The PDK used here is IHP SG13G2 with a modified .lib file: the timing, capacitance and power values were changed, while the .lef, .gds and wire RC files are unchanged. All results below are for the modified .lib, and differ from what the original PDK gives.

`src/rtl/difftest_uart_in_responder.sv`:
```
// difftest_uart_in_responder
//   Answers DUT getc requests on the difftest UART-input interface with
//   characters queued by the simulation host.
//   - The host loads characters through a valid/ready push port.
//   - Requests are answered from a small FIFO with zero latency.
//   - 8'hff is returned whenever the FIFO is empty.
//   Optional feature macro: UART_IN_ECHO_EN
//   - When defined, every served character is echoed one cycle later.
//   - When undefined, echo_valid and echo_ch are tied to zero.
module difftest_uart_in_responder #(
  parameter int DEPTH     = 16,
  parameter int CNT_WIDTH = 32
) (
  input  logic                       clock,
  input  logic                       reset,
  input  logic                       difftest_uart_in_valid,
  output logic [7:0]                 difftest_uart_in_ch,
  input  logic                       host_push_valid,
  input  logic [7:0]                 host_push_ch,
  output logic                       host_push_ready,
  output logic [$clog2(DEPTH):0]     fifo_level,
  output logic [CNT_WIDTH-1:0]       miss_count,
  output logic [CNT_WIDTH-1:0]       served_count,
  output logic                       echo_valid,
  output logic [7:0]                 echo_ch
);

  localparam int AW = $clog2(DEPTH);
  localparam logic [AW:0] FULL_LEVEL = (AW+1)'(DEPTH);

  logic [7:0]          mem [DEPTH];
  logic [AW:0]         rd_ptr;
  logic [AW:0]         wr_ptr;
  logic                empty;
  logic                full;
  logic                pop;
  logic                miss;
  logic                push;

  // Occupancy and handshake decode; the pointer MSB separates full from empty
  always_comb begin
    fifo_level          = wr_ptr - rd_ptr;
    empty               = (fifo_level == '0);
    full                = (fifo_level == FULL_LEVEL);
    host_push_ready     = reset && !full;
    pop                 = difftest_uart_in_valid && !empty;
    miss                = difftest_uart_in_valid && empty;
    push                = host_push_valid && host_push_ready;
    difftest_uart_in_ch = empty ? 8'hff : mem[rd_ptr[AW-1:0]];
  end

  // Character storage; contents need no reset because the pointers gate reads
  always_ff @(posedge clock) begin
    if (push) begin
      mem[wr_ptr[AW-1:0]] <= host_push_ch;
    end
  end

  // Read and write pointers; a reset discards everything still buffered
  always_ff @(posedge clock or negedge reset) begin
    if (!reset) begin
      rd_ptr <= '0;
      wr_ptr <= '0;
    end else begin
      if (pop) begin
        rd_ptr <= rd_ptr + (AW+1)'(1);
      end
      if (push) begin
        wr_ptr <= wr_ptr + (AW+1)'(1);
      end
    end
  end

  // Request statistics, saturating at all-ones rather than wrapping
  always_ff @(posedge clock or negedge reset) begin
    if (!reset) begin
      miss_count   <= '0;
      served_count <= '0;
    end else begin
      if (miss && (miss_count != '1)) begin
        miss_count <= miss_count + CNT_WIDTH'(1);
      end
      if (pop && (served_count != '1)) begin
        served_count <= served_count + CNT_WIDTH'(1);
      end
    end
  end

`ifdef UART_IN_ECHO_EN
  // Echo each served character one cycle after it was handed to the DUT
  always_ff @(posedge clock or negedge reset) begin
    if (!reset) begin
      echo_valid <= 1'b0;
      echo_ch    <= 8'h00;
    end else begin
      echo_valid <= pop;
      if (pop) begin
        echo_ch <= difftest_uart_in_ch;
      end
    end
  end
`else
  // Echo disabled: keep the ports but drive them constant
  always_comb begin
    echo_valid = 1'b0;
    echo_ch    = 8'h00;
  end
`endif

endmodule

```
`config.mk`:
```
export PLATFORM = ihp-sg13g2
export DESIGN_NAME = difftest_uart_in_responder
export DESIGN_NICKNAME = d
export VERILOG_FILES = /design/src/rtl/difftest_uart_in_responder.sv
export SDC_FILE = /design/constraint.sdc
export NUM_CORES = 1
export LEC_CHECK = 0
export BUFFER_PORTS_ARGS = -buffer_cell sg13g2_buf_4
export CORE_MARGIN = 22
export CORE_UTILIZATION = 45
export DETAILED_ROUTE_END_ITERATION = 7
export LIB_FILES = /design/modified/sg13g2_stdcell_typ_1p20V_25C.lib
export SETUP_SLACK_MARGIN = 0.15
export SLEW_MARGIN = 30
export SYNTH_ARGS = -nofsm -noshare
export SYNTH_HDL_FRONTEND = slang
export SYNTH_SLANG_ARGS = --single-unit
```
`constraint.sdc`:
```
create_clock -name clock -period 3.8 [get_ports clock]
set_input_delay 0.38 -clock clock [delete_from_list [all_inputs] [get_ports clock]]
set_output_delay 0.38 -clock clock [all_outputs]
set_load 0.01 [all_outputs]
```
`ihp-sg13g2_excerpts/config.mk`:
```
# From ihp-sg13g2/config.mk (excerpt)
# A value set with ?= is a default, which the design's own settings replace.
export DONT_USE_CELLS += \
sg13g2_lgcp_1 \
sg13g2_sighold \
sg13g2_slgcp_1 \
sg13g2_dfrbp_2
export CORE_MARGIN ?= 17.5
export PLACE_DENSITY ?= 0.65
export MIN_ROUTING_LAYER    ?= Metal2
export MAX_ROUTING_LAYER    ?= Metal5
```
`ihp-sg13g2_excerpts/tech.lef`:
```
# From ihp-sg13g2/lef/sg13g2_tech.lef (excerpt)
LAYER Metal1
  TYPE ROUTING ;
  DIRECTION HORIZONTAL ;
  PITCH 0.42 ;
  WIDTH 0.16 ;
END Metal1
LAYER Metal2
  TYPE ROUTING ;
  DIRECTION VERTICAL ;
  PITCH 0.48 ;
  WIDTH 0.20 ;
END Metal2
LAYER Metal3
  TYPE ROUTING ;
  DIRECTION HORIZONTAL ;
  PITCH 0.42 ;
  WIDTH 0.20 ;
END Metal3
LAYER Metal4
  TYPE ROUTING ;
  DIRECTION VERTICAL ;
  PITCH 0.48 ;
  WIDTH 0.20 ;
END Metal4
LAYER Metal5
  TYPE ROUTING ;
  DIRECTION HORIZONTAL ;
  PITCH 0.42 ;
  WIDTH 0.20 ;
END Metal5
# From ihp-sg13g2/lef/sg13g2_stdcell.lef (excerpt)
SITE CoreSite
  CLASS CORE ;
  SIZE 0.48 BY 3.78 ;
END CoreSite
```
`ihp-sg13g2_excerpts/setRC.tcl`:
```
# From ihp-sg13g2/setRC.tcl (excerpt)
# kohm/um and pF/um, for estimates until the routed wires are extracted.
set_layer_rc -layer Metal2 -resistance 2.53519E-03 -capacitance 1.69121E-04
set_layer_rc -layer Metal3 -resistance 1.54329E-03 -capacitance 1.82832E-04
set_layer_rc -layer Metal4 -resistance 6.31424E-04 -capacitance 1.66454E-04
set_layer_rc -layer Metal5 -resistance 6.84051E-04 -capacitance 8.57431E-05
set_wire_rc -signal -resistance 2.07259E-03 -capacitance 1.73072E-04
set_wire_rc -clock -resistance 2.48603E-03 -capacitance 1.44812E-04
```
`ihp-sg13g2_excerpts/modified/cells.lib`:
```
/* Modified .lib (not the original IHP SG13G2 values) */
/* An excerpt, not the whole library; the values are the modified ones that the flow read. It holds,
   for a selection of cell families, the type with the most total area after synthesis (run 1). It
   also covers part of the worst setup path after synthesis (run 1). Some of that path's arcs have
   their delay table, with only the index points near the path's slews and loads. Of an arc's
   conditions, only those that set its delay on the path are kept. Further tables are examples, with
   their first few index points only. Everything else is left out. */
/* /design/modified/sg13g2_stdcell_typ_1p20V_25C.lib (modified) */
library (sg13g2_stdcell_typ_1p20V_25C) {
  delay_model : table_lookup;
  capacitive_load_unit (1,pf);
  leakage_power_unit : "1pW";
  time_unit : "1ns";
  voltage_unit : "1V";
  input_threshold_pct_fall : 50;
  input_threshold_pct_rise : 50;
  nom_voltage : 1.2;
  output_threshold_pct_fall : 50;
  output_threshold_pct_rise : 50;
  slew_lower_threshold_pct_fall : 20;
  slew_lower_threshold_pct_rise : 20;
  slew_upper_threshold_pct_fall : 80;
  slew_upper_threshold_pct_rise : 80;
  power_lut_template (POWER_7x7ds1) {
    variable_1 : input_transition_time;
    variable_2 : total_output_net_capacitance;
  }
  lu_table_template (TIMING_DELAY_7x7ds1) {
    variable_1 : input_net_transition;
    variable_2 : total_output_net_capacitance;
  }
  power_lut_template (passive_POWER_7x1ds1) {
    variable_1 : input_transition_time;
  }
  cell (sg13g2_a21o_1) {
    area : 12.7008;
    cell_leakage_power : 99.7265;
    pin (X) {
      direction : "output";
      function : "((A1*A2)+B1)";
    }
    pin (A1) {
      direction : "input";
      capacitance : 0.00394049;
    }
    pin (A2) {
      direction : "input";
      capacitance : 0.00407064;
    }
    pin (B1) {
      direction : "input";
      capacitance : 0.00381586;
    }
  }
  cell (sg13g2_a21oi_2) {
    area : 14.5152;
    pin (Y) {
      direction : "output";
      function : "!((A1*A2)+B1)";
      timing () {
        related_pin : "A2";
        timing_sense : negative_unate;
        timing_type : combinational;
        cell_fall (TIMING_DELAY_7x7ds1) {
          index_1 ("0.174, 0.3294, 0.6408, 1.263");
          index_2 ("0.001, 0.0468");
          values ( \
            "0.13342, 0.319673", \
            "0.171387, 0.40174", \
            "0.221926, 0.529926", \
            "0.289113, 0.720272" \
          );
        }
      }
    }
    pin (A1) {
      direction : "input";
      capacitance : 0.00842891;
    }
    pin (A2) {
      direction : "input";
      capacitance : 0.00881641;
    }
    pin (B1) {
      direction : "input";
      capacitance : 0.00817816;
    }
  }
  cell (sg13g2_and4_1) {
    area : 14.5152;
    cell_leakage_power : 156.466;
    pin (X) {
      direction : "output";
      function : "(A*B*C*D)";
      timing () {
        related_pin : "A";
        timing_sense : positive_unate;
        timing_type : combinational;
        cell_rise (TIMING_DELAY_7x7ds1) {
          index_1 ("0.0186, 0.0966");
          index_2 ("0.001, 0.0234, 0.039");
          values ( \
            "0.178639, 0.30874, 0.380282", \
            "0.22586, 0.357038, 0.428453" \
          );
        }
      }
    }
    pin (A) {
      direction : "input";
      capacitance : 0.00258305;
    }
    pin (B) {
      direction : "input";
      capacitance : 0.00272041;
    }
    pin (C) {
      direction : "input";
      capacitance : 0.0027154;
    }
    pin (D) {
      direction : "input";
      capacitance : 0.00272407;
    }
  }
  cell (sg13g2_buf_1) {
    area : 7.2576;
    cell_leakage_power : 63.9839;
    pin (X) {
      direction : "output";
      function : "A";
    }
    pin (A) {
      direction : "input";
      capacitance : 0.00321401;
    }
  }
  cell (sg13g2_buf_16) {
    area : 45.36;
    pin (X) {
      direction : "output";
      function : "A";
      timing () {
        related_pin : "A";
        timing_sense : positive_unate;
        timing_type : combinational;
        cell_rise (TIMING_DELAY_7x7ds1) {
          index_1 ("0.0186, 0.0966, 0.174, 0.3294");
          index_2 ("0.001, 0.3744");
          values ( \
            "0.0727605, 0.168925", \
            "0.121693, 0.219409", \
            "0.153434, 0.25377", \
            "0.199592, 0.305462" \
          );
        }
      }
    }
    pin (A) {
      direction : "input";
      capacitance : 0.0242109;
    }
  }
  cell (sg13g2_dfrbpq_1) {
    area : 48.9888;
    cell_leakage_power : 347.151;
    pin (Q) {
      direction : "output";
      function : "IQ";
      timing () {
        related_pin : "CLK";
        timing_sense : non_unate;
        timing_type : rising_edge;
        cell_rise (TIMING_DELAY_7x7ds1) {
          index_1 ("0.0186, 0.0966, 0.174");
          index_2 ("0.0234, 0.039");
          values ( \
            "0.383292, 0.458229", \
            "0.449284, 0.524422", \
            "0.493482, 0.568601" \
          );
        }
      }
    }
    pin (CLK) {
      direction : "input";
      capacitance : 0.00337901;
      internal_power () {
        rise_power (passive_POWER_7x1ds1) {
          index_1 ("0.0186, 0.0966");
          values ( \
            "0.0138085, 0.0133256" \
          );
        }
      }
    }
    pin (D) {
      direction : "input";
      capacitance : 0.00173194;
    }
    pin (RESET_B) {
      direction : "input";
      capacitance : 0.00620573;
    }
    ff (IQ,IQN) {
      clear : "RESET_B'";
      clocked_on : "CLK";
      next_state : "D";
    }
  }
  cell (sg13g2_inv_1) {
    area : 5.4432;
    cell_leakage_power : 56.0728;
    pin (Y) {
      direction : "output";
      function : "!(A)";
      timing () {
        related_pin : "A";
        timing_sense : negative_unate;
        timing_type : combinational;
        cell_rise (TIMING_DELAY_7x7ds1) {
          index_1 ("0.0186, 0.0966, 0.174");
          index_2 ("0.001, 0.0234");
          values ( \
            "0.0376334, 0.155361", \
            "0.0728951, 0.233104", \
            "0.0905105, 0.294685" \
          );
        }
      }
    }
    pin (A) {
      direction : "input";
      capacitance : 0.00326889;
    }
  }
  cell (sg13g2_mux2_1) {
    area : 18.144;
    cell_leakage_power : 177.364;
    pin (X) {
      direction : "output";
      function : "(!S*A0)+(S*A1)";
      timing () {
        related_pin : "A0";
        timing_sense : positive_unate;
        timing_type : combinational;
        cell_rise (TIMING_DELAY_7x7ds1) {
          index_1 ("0.0186, 0.0966");
          index_2 ("0.001, 0.0234");
          values ( \
            "0.0886492, 0.167891", \
            "0.128499, 0.208114" \
          );
        }
      }
      internal_power () {
        related_pin : "S";
        rise_power (POWER_7x7ds1) {
          index_1 ("0.0186, 0.0966");
          index_2 ("0.001, 0.0234, 0.039");
          values ( \
            "0.0104383, 0.010876, 0.0109076", \
            "0.0103332, 0.0107487, 0.0108159" \
          );
        }
      }
    }
    pin (A0) {
      direction : "input";
      capacitance : 0.00342008;
    }
    pin (A1) {
      direction : "input";
      capacitance : 0.00354807;
    }
    pin (S) {
      direction : "input";
      capacitance : 0.00621188;
    }
  }
  cell (sg13g2_nand4_1) {
    area : 10.8864;
    cell_leakage_power : 94.319;
    pin (Y) {
      direction : "output";
      function : "!(A*B*C*D)";
      timing () {
        related_pin : "B";
        timing_sense : negative_unate;
        timing_type : combinational;
        cell_fall (TIMING_DELAY_7x7ds1) {
          index_1 ("0.0186, 0.0966");
          index_2 ("0.001, 0.0234");
          values ( \
            "0.0961513, 0.336417", \
            "0.131091, 0.379654" \
          );
        }
      }
    }
    pin (A) {
      direction : "input";
      capacitance : 0.00387589;
    }
    pin (B) {
      direction : "input";
      capacitance : 0.00406396;
    }
    pin (C) {
      direction : "input";
      capacitance : 0.00408924;
    }
    pin (D) {
      direction : "input";
      capacitance : 0.00404911;
    }
  }
  cell (sg13g2_nor2_1) {
    area : 7.2576;
    cell_leakage_power : 77.1189;
    pin (Y) {
      direction : "output";
      function : "!(A+B)";
    }
    pin (A) {
      direction : "input";
      capacitance : 0.00294946;
    }
    pin (B) {
      direction : "input";
      capacitance : 0.00283149;
    }
  }
  cell (sg13g2_nor2b_2) {
    area : 12.7008;
    pin (Y) {
      direction : "output";
      function : "!(A+!B_N)";
      timing () {
        related_pin : "B_N";
        timing_sense : positive_unate;
        timing_type : combinational;
        cell_rise (TIMING_DELAY_7x7ds1) {
          index_1 ("0.0186, 0.0966, 0.174");
          index_2 ("0.001, 0.0468");
          values ( \
            "0.124906, 0.340231", \
            "0.185369, 0.400882", \
            "0.22551, 0.442284" \
          );
        }
      }
    }
    pin (A) {
      direction : "input";
      capacitance : 0.0055015;
    }
    pin (B_N) {
      direction : "input";
      capacitance : 0.00260006;
    }
  }
  cell (sg13g2_o21ai_1) {
    area : 9.072;
    cell_leakage_power : 77.2504;
    pin (Y) {
      direction : "output";
      function : "!((A1+A2)*B1)";
      timing () {
        related_pin : "A2";
        timing_sense : negative_unate;
        timing_type : combinational;
        cell_rise (TIMING_DELAY_7x7ds1) {
          index_1 ("0.0966, 0.174");
          index_2 ("0.001, 0.0234, 0.039");
          values ( \
            "0.14591, 0.418307, 0.597129", \
            "0.18018, 0.47608, 0.655629" \
          );
        }
      }
    }
    pin (A1) {
      direction : "input";
      capacitance : 0.00360756;
    }
    pin (A2) {
      direction : "input";
      capacitance : 0.00357444;
    }
    pin (B1) {
      direction : "input";
      capacitance : 0.0034343;
    }
  }
  cell (sg13g2_or2_1) {
    area : 9.072;
    cell_leakage_power : 85.0223;
    pin (X) {
      direction : "output";
      function : "(A+B)";
      timing () {
        related_pin : "A";
        timing_sense : positive_unate;
        timing_type : combinational;
        cell_rise (TIMING_DELAY_7x7ds1) {
          index_1 ("0.0186, 0.0966");
          index_2 ("0.001, 0.0234, 0.039");
          values ( \
            "0.059185, 0.128458, 0.174063", \
            "0.0982069, 0.168029, 0.21369" \
          );
        }
      }
    }
    pin (A) {
      direction : "input";
      capacitance : 0.00293781;
    }
    pin (B) {
      direction : "input";
      capacitance : 0.00273357;
    }
  }
  cell (sg13g2_tiehi) {
    area : 7.2576;
    cell_leakage_power : 66.1954;
    pin (L_HI) {
      direction : "output";
      function : "1";
    }
  }
  cell (sg13g2_xnor2_1) {
    area : 14.5152;
    cell_leakage_power : 177.238;
    pin (Y) {
      direction : "output";
      function : "!(A^B)";
      timing () {
        related_pin : "B";
        timing_sense : positive_unate;
        timing_type : combinational;
        when : "A";
        cell_fall (TIMING_DELAY_7x7ds1) {
          index_1 ("0.0966, 0.174");
          index_2 ("0.001, 0.0234, 0.039");
          values ( \
            "0.187124, 0.355718, 0.470633", \
            "0.224546, 0.395222, 0.510098" \
          );
        }
      }
      internal_power () {
        related_pin : "B";
        rise_power (POWER_7x7ds1) {
          index_1 ("0.0186, 0.0966, 0.174");
          index_2 ("0.001, 0.0234");
          values ( \
            "0.00906831, 0.00903062", \
            "0.00868392, 0.00886364", \
            "0.00869028, 0.00887953" \
          );
        }
      }
    }
    pin (A) {
      direction : "input";
      capacitance : 0.00562179;
    }
    pin (B) {
      direction : "input";
      capacitance : 0.00508831;
    }
  }
}
```
Results with the modified .lib:
; ---- The excerpt's cells in the synthesized netlist (run 1)
[synth_cells_by_type]
columns = cell_type, n, total_area_um2
row1 = dfrbpq_1, 202, 9895.7
row2 = mux2_1, 132, 2395.0
row3 = xnor2_1, 59, 856.4
row4 = nand4_1, 54, 587.9
row5 = buf_1, 51, 370.1
row6 = and4_1, 17, 246.8
row7 = nor2_1, 20, 145.2
row8 = or2_1, 12, 108.9
row9 = buf_16, 2, 90.7
row10 = inv_1, 11, 59.9
row11 = a21o_1, 4, 50.8
row12 = o21ai_1, 2, 18.1
row13 = a21oi_2, 1, 14.5
row14 = nor2b_2, 1, 12.7
row15 = tiehi, 1, 7.3
row16 = types not in the excerpt (23), 209, 3327.6
row17 = total, 778, 18187.5

; ---- Slew, load and delay along the worst setup path after synthesis (run 1)
; No wires, ideal clock.
[synth_path_start]
path_type = reg2reg
launch_clk_at_ns = 0.0000
[synth_path_arcs]
columns = cell_type, arc, edges, input_transition_ns, fanout, output_load_pF, arc_delay_ns
row1 = dfrbpq_1, CLK->Q, rise->rise, 0.0000, 1, 0.0246, 0.3734
row2 = buf_16, A->X, rise->rise, 0.1868, 10, 0.0694, 0.1757
row3 = nor2b_2, B_N->Y, rise->rise, 0.0500, 5, 0.0207, 0.2418
row4 = a221oi_1, B1->Y, rise->fall, 0.1883, 2, 0.0060, 0.1975
row5 = o21ai_1, A2->Y, fall->rise, 0.1582, 4, 0.0201, 0.4211
row6 = a21oi_2, A2->Y, rise->fall, 0.3970, 4, 0.0173, 0.2704
row7 = nor4_2, A->Y, fall->rise, 0.1760, 1, 0.0124, 0.3541
row8 = buf_8, A->X, rise->rise, 0.2802, 10, 0.0738, 0.2255
row9 = buf_16, A->X, rise->rise, 0.0767, 10, 0.0419, 0.1199
row10 = nand4_1, B->Y, rise->fall, 0.0351, 1, 0.0051, 0.1475
row11 = xnor2_1, B->Y, fall->fall, 0.1446, 1, 0.0017, 0.2160
[synth_capture]
arrival_ns = 2.7429
t_required_ns = 3.5543
path_slack_ns = 0.8114

Results with the modified .lib:
==> qor.csv, run 1 <==
metric;value;unit
wl_metal2;16900;µm
ios;99;
synth.distinct_cells;38;
ys_ff_latch;202;
rr_startpoint;rd_ptr[0];
fmax;287;MHz
setup_tns;0;ps
firstDrtPassIters;4;
fp.dieW;245;µm
grt_pass1_vias;6856;
finish.utilization;54.3;%
critical_path_required;3420;ps
outcome;finished, final reports clean;
fanout_violations;0;
coreArea;40200;µm²
portBuffers;89;
finalCritPeriodShare;91.6;%
clk_latency;470;ps
synth-compound-area-share;0.828;%
rsz0062_at_grt;true;
slew_headroom;51.3;%
setup-violations-final;0;
worst_pin_slew;1220;ps
fin_nets;1061;
routed_wl;32800;µm
hpwl;23700;µm
power;9.76;mW
gr-total-overflow;0;
synth_ff_type;dfrbpq_1;
ys_top_cells_by_count;dfrbpq_1, mux2_1, xnor2_1;
place_congestion;0.534;
h-tree-depth;2;
yosysSeqAreaShare;54.4;%
holdPathStages;2;
synth_warnings;1;
start_kind;register;
drc;0;
synthTopCellsByArea;dfrbpq_1, mux2_1, mux4_1;
synthMostInstantiatedCell;dfrbpq_1;
core.rowCount;53;
synth_mux_area_share;21.5;%
cts_tree;done;
yosys.area_share.simple;12.4;%
synth_area_per_cell;23.4;µm²
timing.final.max_slew_violations;0;
cp.arrival;3100;ps
max-vdd-ir-drop;4.41;mV
hold_end;mem[0][2];
synth_xor_area_share;5.83;%
post_drt_wl_per_cell;31.2;µm
yosys.area.top_type_share;54.4;%
p_leak;1360;nW
fin_skew;13.0;ps
yosysTopAreaCell;dfrbpq_1;
cts_root_buffer;buf_8;
grt_usage;7.18;%
setup_slack;319;ps
criticalPathCategory;register to output port;
min_from;host_push_ch[2];
reg2reg_slack;400;ps
path_max_fanout;8;
postRouteAntennaNets;0;
vias_per_cell;6.06;
rr_endpoint;mem[2][7];
dp_slack;186;ps
hold_viol_final;0;
grt_pass1_wl;50300;µm
taps;0;
diodes;0;
layout_min_cycle_time;3480;ps
maxCapViolations;0;
clock-sinks;202;
dr.first_iter.drc_count;293;
syn_to_final_growth;20.1;%
drive_above_1_share;14.1;%
wl_metal3;15300;µm
powerDensity;447;nW/µm²
syn_area;18200;µm²
metal4_length;519;µm
synth_comb_area_leader;multiplexers;
cts_buffers;31;
start_util;45.2;%
grt_max_degree;9;
vias;6368;
cts_hold_buf;0;
hold_path_class;input pin to register;
synth_cells;778;
rr_worst_depth;9;
antenna_found_initial;0;
die_area;60000;µm²
end_kind;output port;
clk_path_buf_depth;3;
path_clk_slew;40;ps
die_h;245;µm
cell usage in the layout, fill, tap and decap left out, types with 11 or more instances in the layout:
cell	instances
dfrbpq_1	200
mux2_1	132
tiehi	128
buf_4	93
buf_1	83
xnor2_1	59
nand4_1	54
mux4_1	40
buf_16	29
and2_1	25
nand3_1	22
nand2_1	21
nor2_1	20
and4_1	17
xor2_1	14
or2_1	12
inv_1	11
buf_2	11
worst max-delay path: stages (launching register included):
cell      delay (ps)
dfrbpq_1         320
buf_1            240
buf_1            590
buf_1            560
mux4_1           400
mux4_1           270
or2_1            150
buf_4            110
area by class of cell:
type,count,area [µm²]
fill,2092,18400
multi-input combinational,478,7400
inverter,12,67.1
timing repair buffer,187,2050
sequential,202,9900
tie,137,994
clock buffer,34,1430
power by group:
part / internal (mW) / switching (mW)
combinational: 1.52 / 1.00
sequential: 4.72 / 0.291
clock: 1.47 / 0.761
per-layer routing:
layer / part of all wire (%) / global-route usage, %
Metal2: 52 / 17.2
Metal3: 47 / 12.1
Metal4: 1.6 / 0
Metal5: 0 / 0
worst max-delay path by stage:
| stage | start | end | cells past startpoint |
|---|---|---|---|
| global route | rd_ptr[1] | difftest_uart_in_ch[7] | 10 |
| finish | rd_ptr[0] | difftest_uart_in_ch[6] | 7 |
| floorplan | rd_ptr[0] | miss_count[4] | 10 |
| detailed placement | wr_ptr[1] | mem[14][5] | 8 |
| CTS | wr_ptr[1] | mem[13][7] | 9 |
| global placement | wr_ptr[1] | mem[14][6] | 8 |
per-stage QoR:
step                hold WS [ps]  instance area [µm²]  std cells
floorplan                    478                19200        913
global placement             492                20200       1001
detailed placement           495                20200       1001
CTS                          152                21700       1038
global route                 145                21800       1050
finish                       177                21800       1050
registers in the layout (all words and copies together), names as in the netlist:
name	flops
wr_ptr	5
miss_count	32
mem	128
served_count	32
rd_ptr	5
logic make-up (layout without fill, tap and decap cells):
group           Yosys count  after routing
compound gates           13             13
xor+xnor                 73             73
buf+inv                  96            233
flops                   202            202
mux                     172            172
other cells               2            137
simple gates            220            220
what timing repair did:
action                     4_1_cts  5_1_grt
setup endpoints to repair       12       73
resized for setup                3        5
cloned                           0        0
setup buffers                    3       12
pin swaps                        2        5
(Power assumes the default switching activity.)
==> run 2: changes to the inputs <==
--- a/config.mk
+++ b/config.mk
@@ -5,11 +5,14 @@
 export SDC_FILE = /design/constraint.sdc
 export NUM_CORES = 1
 export LEC_CHECK = 0
+export ABC_AREA = 1
 export BUFFER_PORTS_ARGS = -buffer_cell sg13g2_buf_4
 export CORE_MARGIN = 22
 export CORE_UTILIZATION = 45
+export CTS_CLUSTER_DIAMETER = 100
 export DETAILED_ROUTE_END_ITERATION = 7
 export LIB_FILES = /design/modified/sg13g2_stdcell_typ_1p20V_25C.lib
+export REMOVE_ABC_BUFFERS = 1
 export SETUP_SLACK_MARGIN = 0.15
 export SLEW_MARGIN = 30
 export SYNTH_ARGS = -nofsm -noshare
Results with the modified .lib:
==> run 2 against run 1 <==
The flow now finishes with violations (setup timing). Via count increased by 45%. Clock skew decreased by 6.5 ps. Hold slack improved by 68 ps. Worst setup slack got worse by 830 ps. Highest routed layer is now Metal5.
==> qor.csv, run 2 <==
metric;value;unit;change
worstPathBufferInverterCount;25;;was 4
grt_pass1_vias;9062;;was 6856
synthMostInstantiatedCell;nand2_1;;was dfrbpq_1
hold_viol_final;0;;unchanged
synth_area_per_cell;15.5;µm²;was 23.4 µm²
synth_ff_type;dfrbpq_1;;unchanged
place_congestion;0.545;;was 0.534
h-tree-depth;2;;unchanged
crit_path_start;miss_count[2];;was rd_ptr[0]
postRouteAntennaNets;0;;unchanged
cts_hold_buf;0;;unchanged
finalCritPeriodShare;113;%;was 91.6%
slowest_stage;dfrbpq_1;;was buf_1
worst_pin_slew;456;ps;was 1220 ps
hold_path_class;input pin to asynchronous set/reset pin;;was input pin to register
cpMostUsedCell;buf_1;;unchanged
critical_path_required;4050;ps;was 3420 ps
core.rowCount;53;;unchanged
coreArea;40200;µm²;unchanged
start_kind;register;;unchanged
powerDensity;394;nW/µm²;was 447 nW/µm²
die_h;245;µm;about the same
synth_xor_area_share;3.59;%;was 5.83%
violations;setup timing;;
fp.dieW;245;µm;about the same
antenna_found_initial;0;;unchanged
rsz0062_at_grt;true;;unchanged
grt_max_degree;9;;unchanged
synth_mux_area_share;0;%;was 21.5%
drc;0;;unchanged
slew_headroom;81.8;%;was 51.3%
outcome;finished with violations;;was finished, final reports clean
finish.utilization;61.9;%;was 54.3%
end_kind;register;;was output port
syn_to_final_growth;36.7;%;was 20.1%
rr_startpoint;miss_count[2];;was rd_ptr[0]
max-vdd-ir-drop;14.1;mV;was 4.41 mV
cp.arrival;4560;ps;was 3100 ps
setup_slack;-512;ps;was 319 ps
grt_pass1_wl;60800;µm;was 50300 µm
synth_cells;1174;;was 778
ys_ff_latch;202;;unchanged
synth_comb_area_leader;simple AND/OR/NAND/NOR gates;;was multiplexers
path_clk_slew;40;ps;about the same
cts_buffers;31;;unchanged
timing.final.max_slew_violations;0;;unchanged
start_util;45.3;%;was 45.2%
criticalPathCategory;register to register;;was register to output port
ios;99;;unchanged
largest_register_ffs;128;;unchanged
cts_tree;done;;unchanged
synth.distinct_cells;31;;was 38
setup_tns;-12010;ps;was 0 ps
clock-sinks;202;;unchanged
synth-compound-area-share;12.0;%;was 0.828%
mostFrequentLayoutCell;nand2_1;;was dfrbpq_1
vias;9261;;was 6368
yosys.area_share.simple;24.3;%;was 12.4%
critical-path-max-stage-delay;330;ps;was 590 ps
crit_family;buffers and inverters;;unchanged
p_leak;1140;nW;was 1360 nW
layout_min_cycle_time;4310;ps;was 3480 ps
firstDrtPassIters;5;;was 4
fmax;232;MHz;was 287 MHz
yosysSeqAreaShare;54.4;%;about the same
reg2reg_slack;-510;ps;was 400 ps
clk_path_buf_depth;3;;unchanged
synth_warnings;1;;unchanged
die_area;60100;µm²;was 60000 µm²
grt_usage;8.41;%;was 7.18%
taps;0;;unchanged
hpwl;28900;µm;was 23700 µm
fanout_violations;0;;unchanged
routed_wl;39900;µm;was 32800 µm
maxCapViolations;0;;unchanged
gr-total-overflow;0;;unchanged
diodes;0;;unchanged
ys_top_cells_by_count;nand2_1, dfrbpq_1, o21ai_1;;was dfrbpq_1, mux2_1, xnor2_1
path_max_fanout;2;;was 8
syn_area;18200;µm²;about the same
synthTopCellsByArea;dfrbpq_1, nand2_1, o21ai_1;;was dfrbpq_1, mux2_1, mux4_1
cts_root_buffer;buf_8;;unchanged
drive_above_1_share;21.5;%;was 14.1%
yosysTopAreaCell;dfrbpq_1;;unchanged
yosys.area.top_type_share;54.4;%;about the same
dp_slack;-286;ps;was 186 ps
setup-violations-final;63;;was 0
layout_common_cells;nand2_1, buf_1, dfrbpq_1;;was dfrbpq_1, mux2_1, tiehi
fin_skew;6.42;ps;was 13.0 ps
fin_nets;1673;;was 1061
dr.first_iter.drc_count;459;;was 293
fillers;2075;;was 2092
portBuffers;89;;unchanged
clk_latency;470;ps;about the same
vias_per_cell;5.57;;was 6.06
post_drt_wl_per_cell;24.0;µm;was 31.2 µm
-- run 2: worst register-to-register path, delay by kind of cell (launching register included) --
family                 cells  stage delay [ps]
buffers and inverters     25             2440
and+or+nand+nor            6             1150
DFF                        1              330
AOI/OAI and AO/OA          1              170
-- run 2: repair_timing --
item                       CTS  global route
gates resized for setup     70           161
pin swaps                   24            60
setup endpoints to repair  189           203
setup buffers               85            41
-- run 2: stage by stage --
step	power [mW]	cells	instance area, µm²	hold WS (ps)
floorplan	6.21	1226	18500	483
global placement	7.29	1502	21400	509
detailed placement	7.33	1502	21400	512
CTS	9.61	1622	23800	221
global route	10.2	1663	24900	221
finish	9.80	1663	24900	245
-- run 2: routing by layer --
metal	wire [µm]	vias to the layer above	track usage [%]
Metal1	-	4862	-
Metal2	21200	4188	21.3
Metal3	17300	209	13.2
Metal4	1420	2	0
Metal5	19	-	0
-- run 2: path summary, 6_finish.rpt --
| path | endpoint | depth (start not counted) |
|---|---|---|
| hold reg to reg | mem[4][7] | 2 |
| setup reg to reg | miss_count[9] | 32 |
| max in group asynchronous | miss_count[23] | 5 |
| setup / recovery | miss_count[9] | 32 |
| hold / removal | served_count[2] | 1 |
| min in group clock | mem[6][3] | 3 |
-- run 2: power by group --
| part | switching (mW) | internal [mW] |
|---|---|---|
| clock | 0.762 | 1.43 |
| sequential | 0.276 | 4.74 |
| combinational | 1.49 | 1.10 |
-- run 2: cells by family (layout without fill, tap and decap cells) --
group,Yosys count,after routing
simple gates,549,549
compound gates,230,230
flops,202,202
buf+inv,146,500
xor+xnor,45,45
other cells,2,137
-- run 2: final cells by class --
cell class	count	area [µm²]	area share, %
Sequential cell	202	9900	39.8
Clock buffer	34	1400	5.62
Tie cell	137	994	4.00
Timing Repair Buffer	402	4490	18.1
Clock inverter	1	10.9	0.0438
Multi-Input combinational cell	824	7710	31.0
Inverter	63	359	1.44
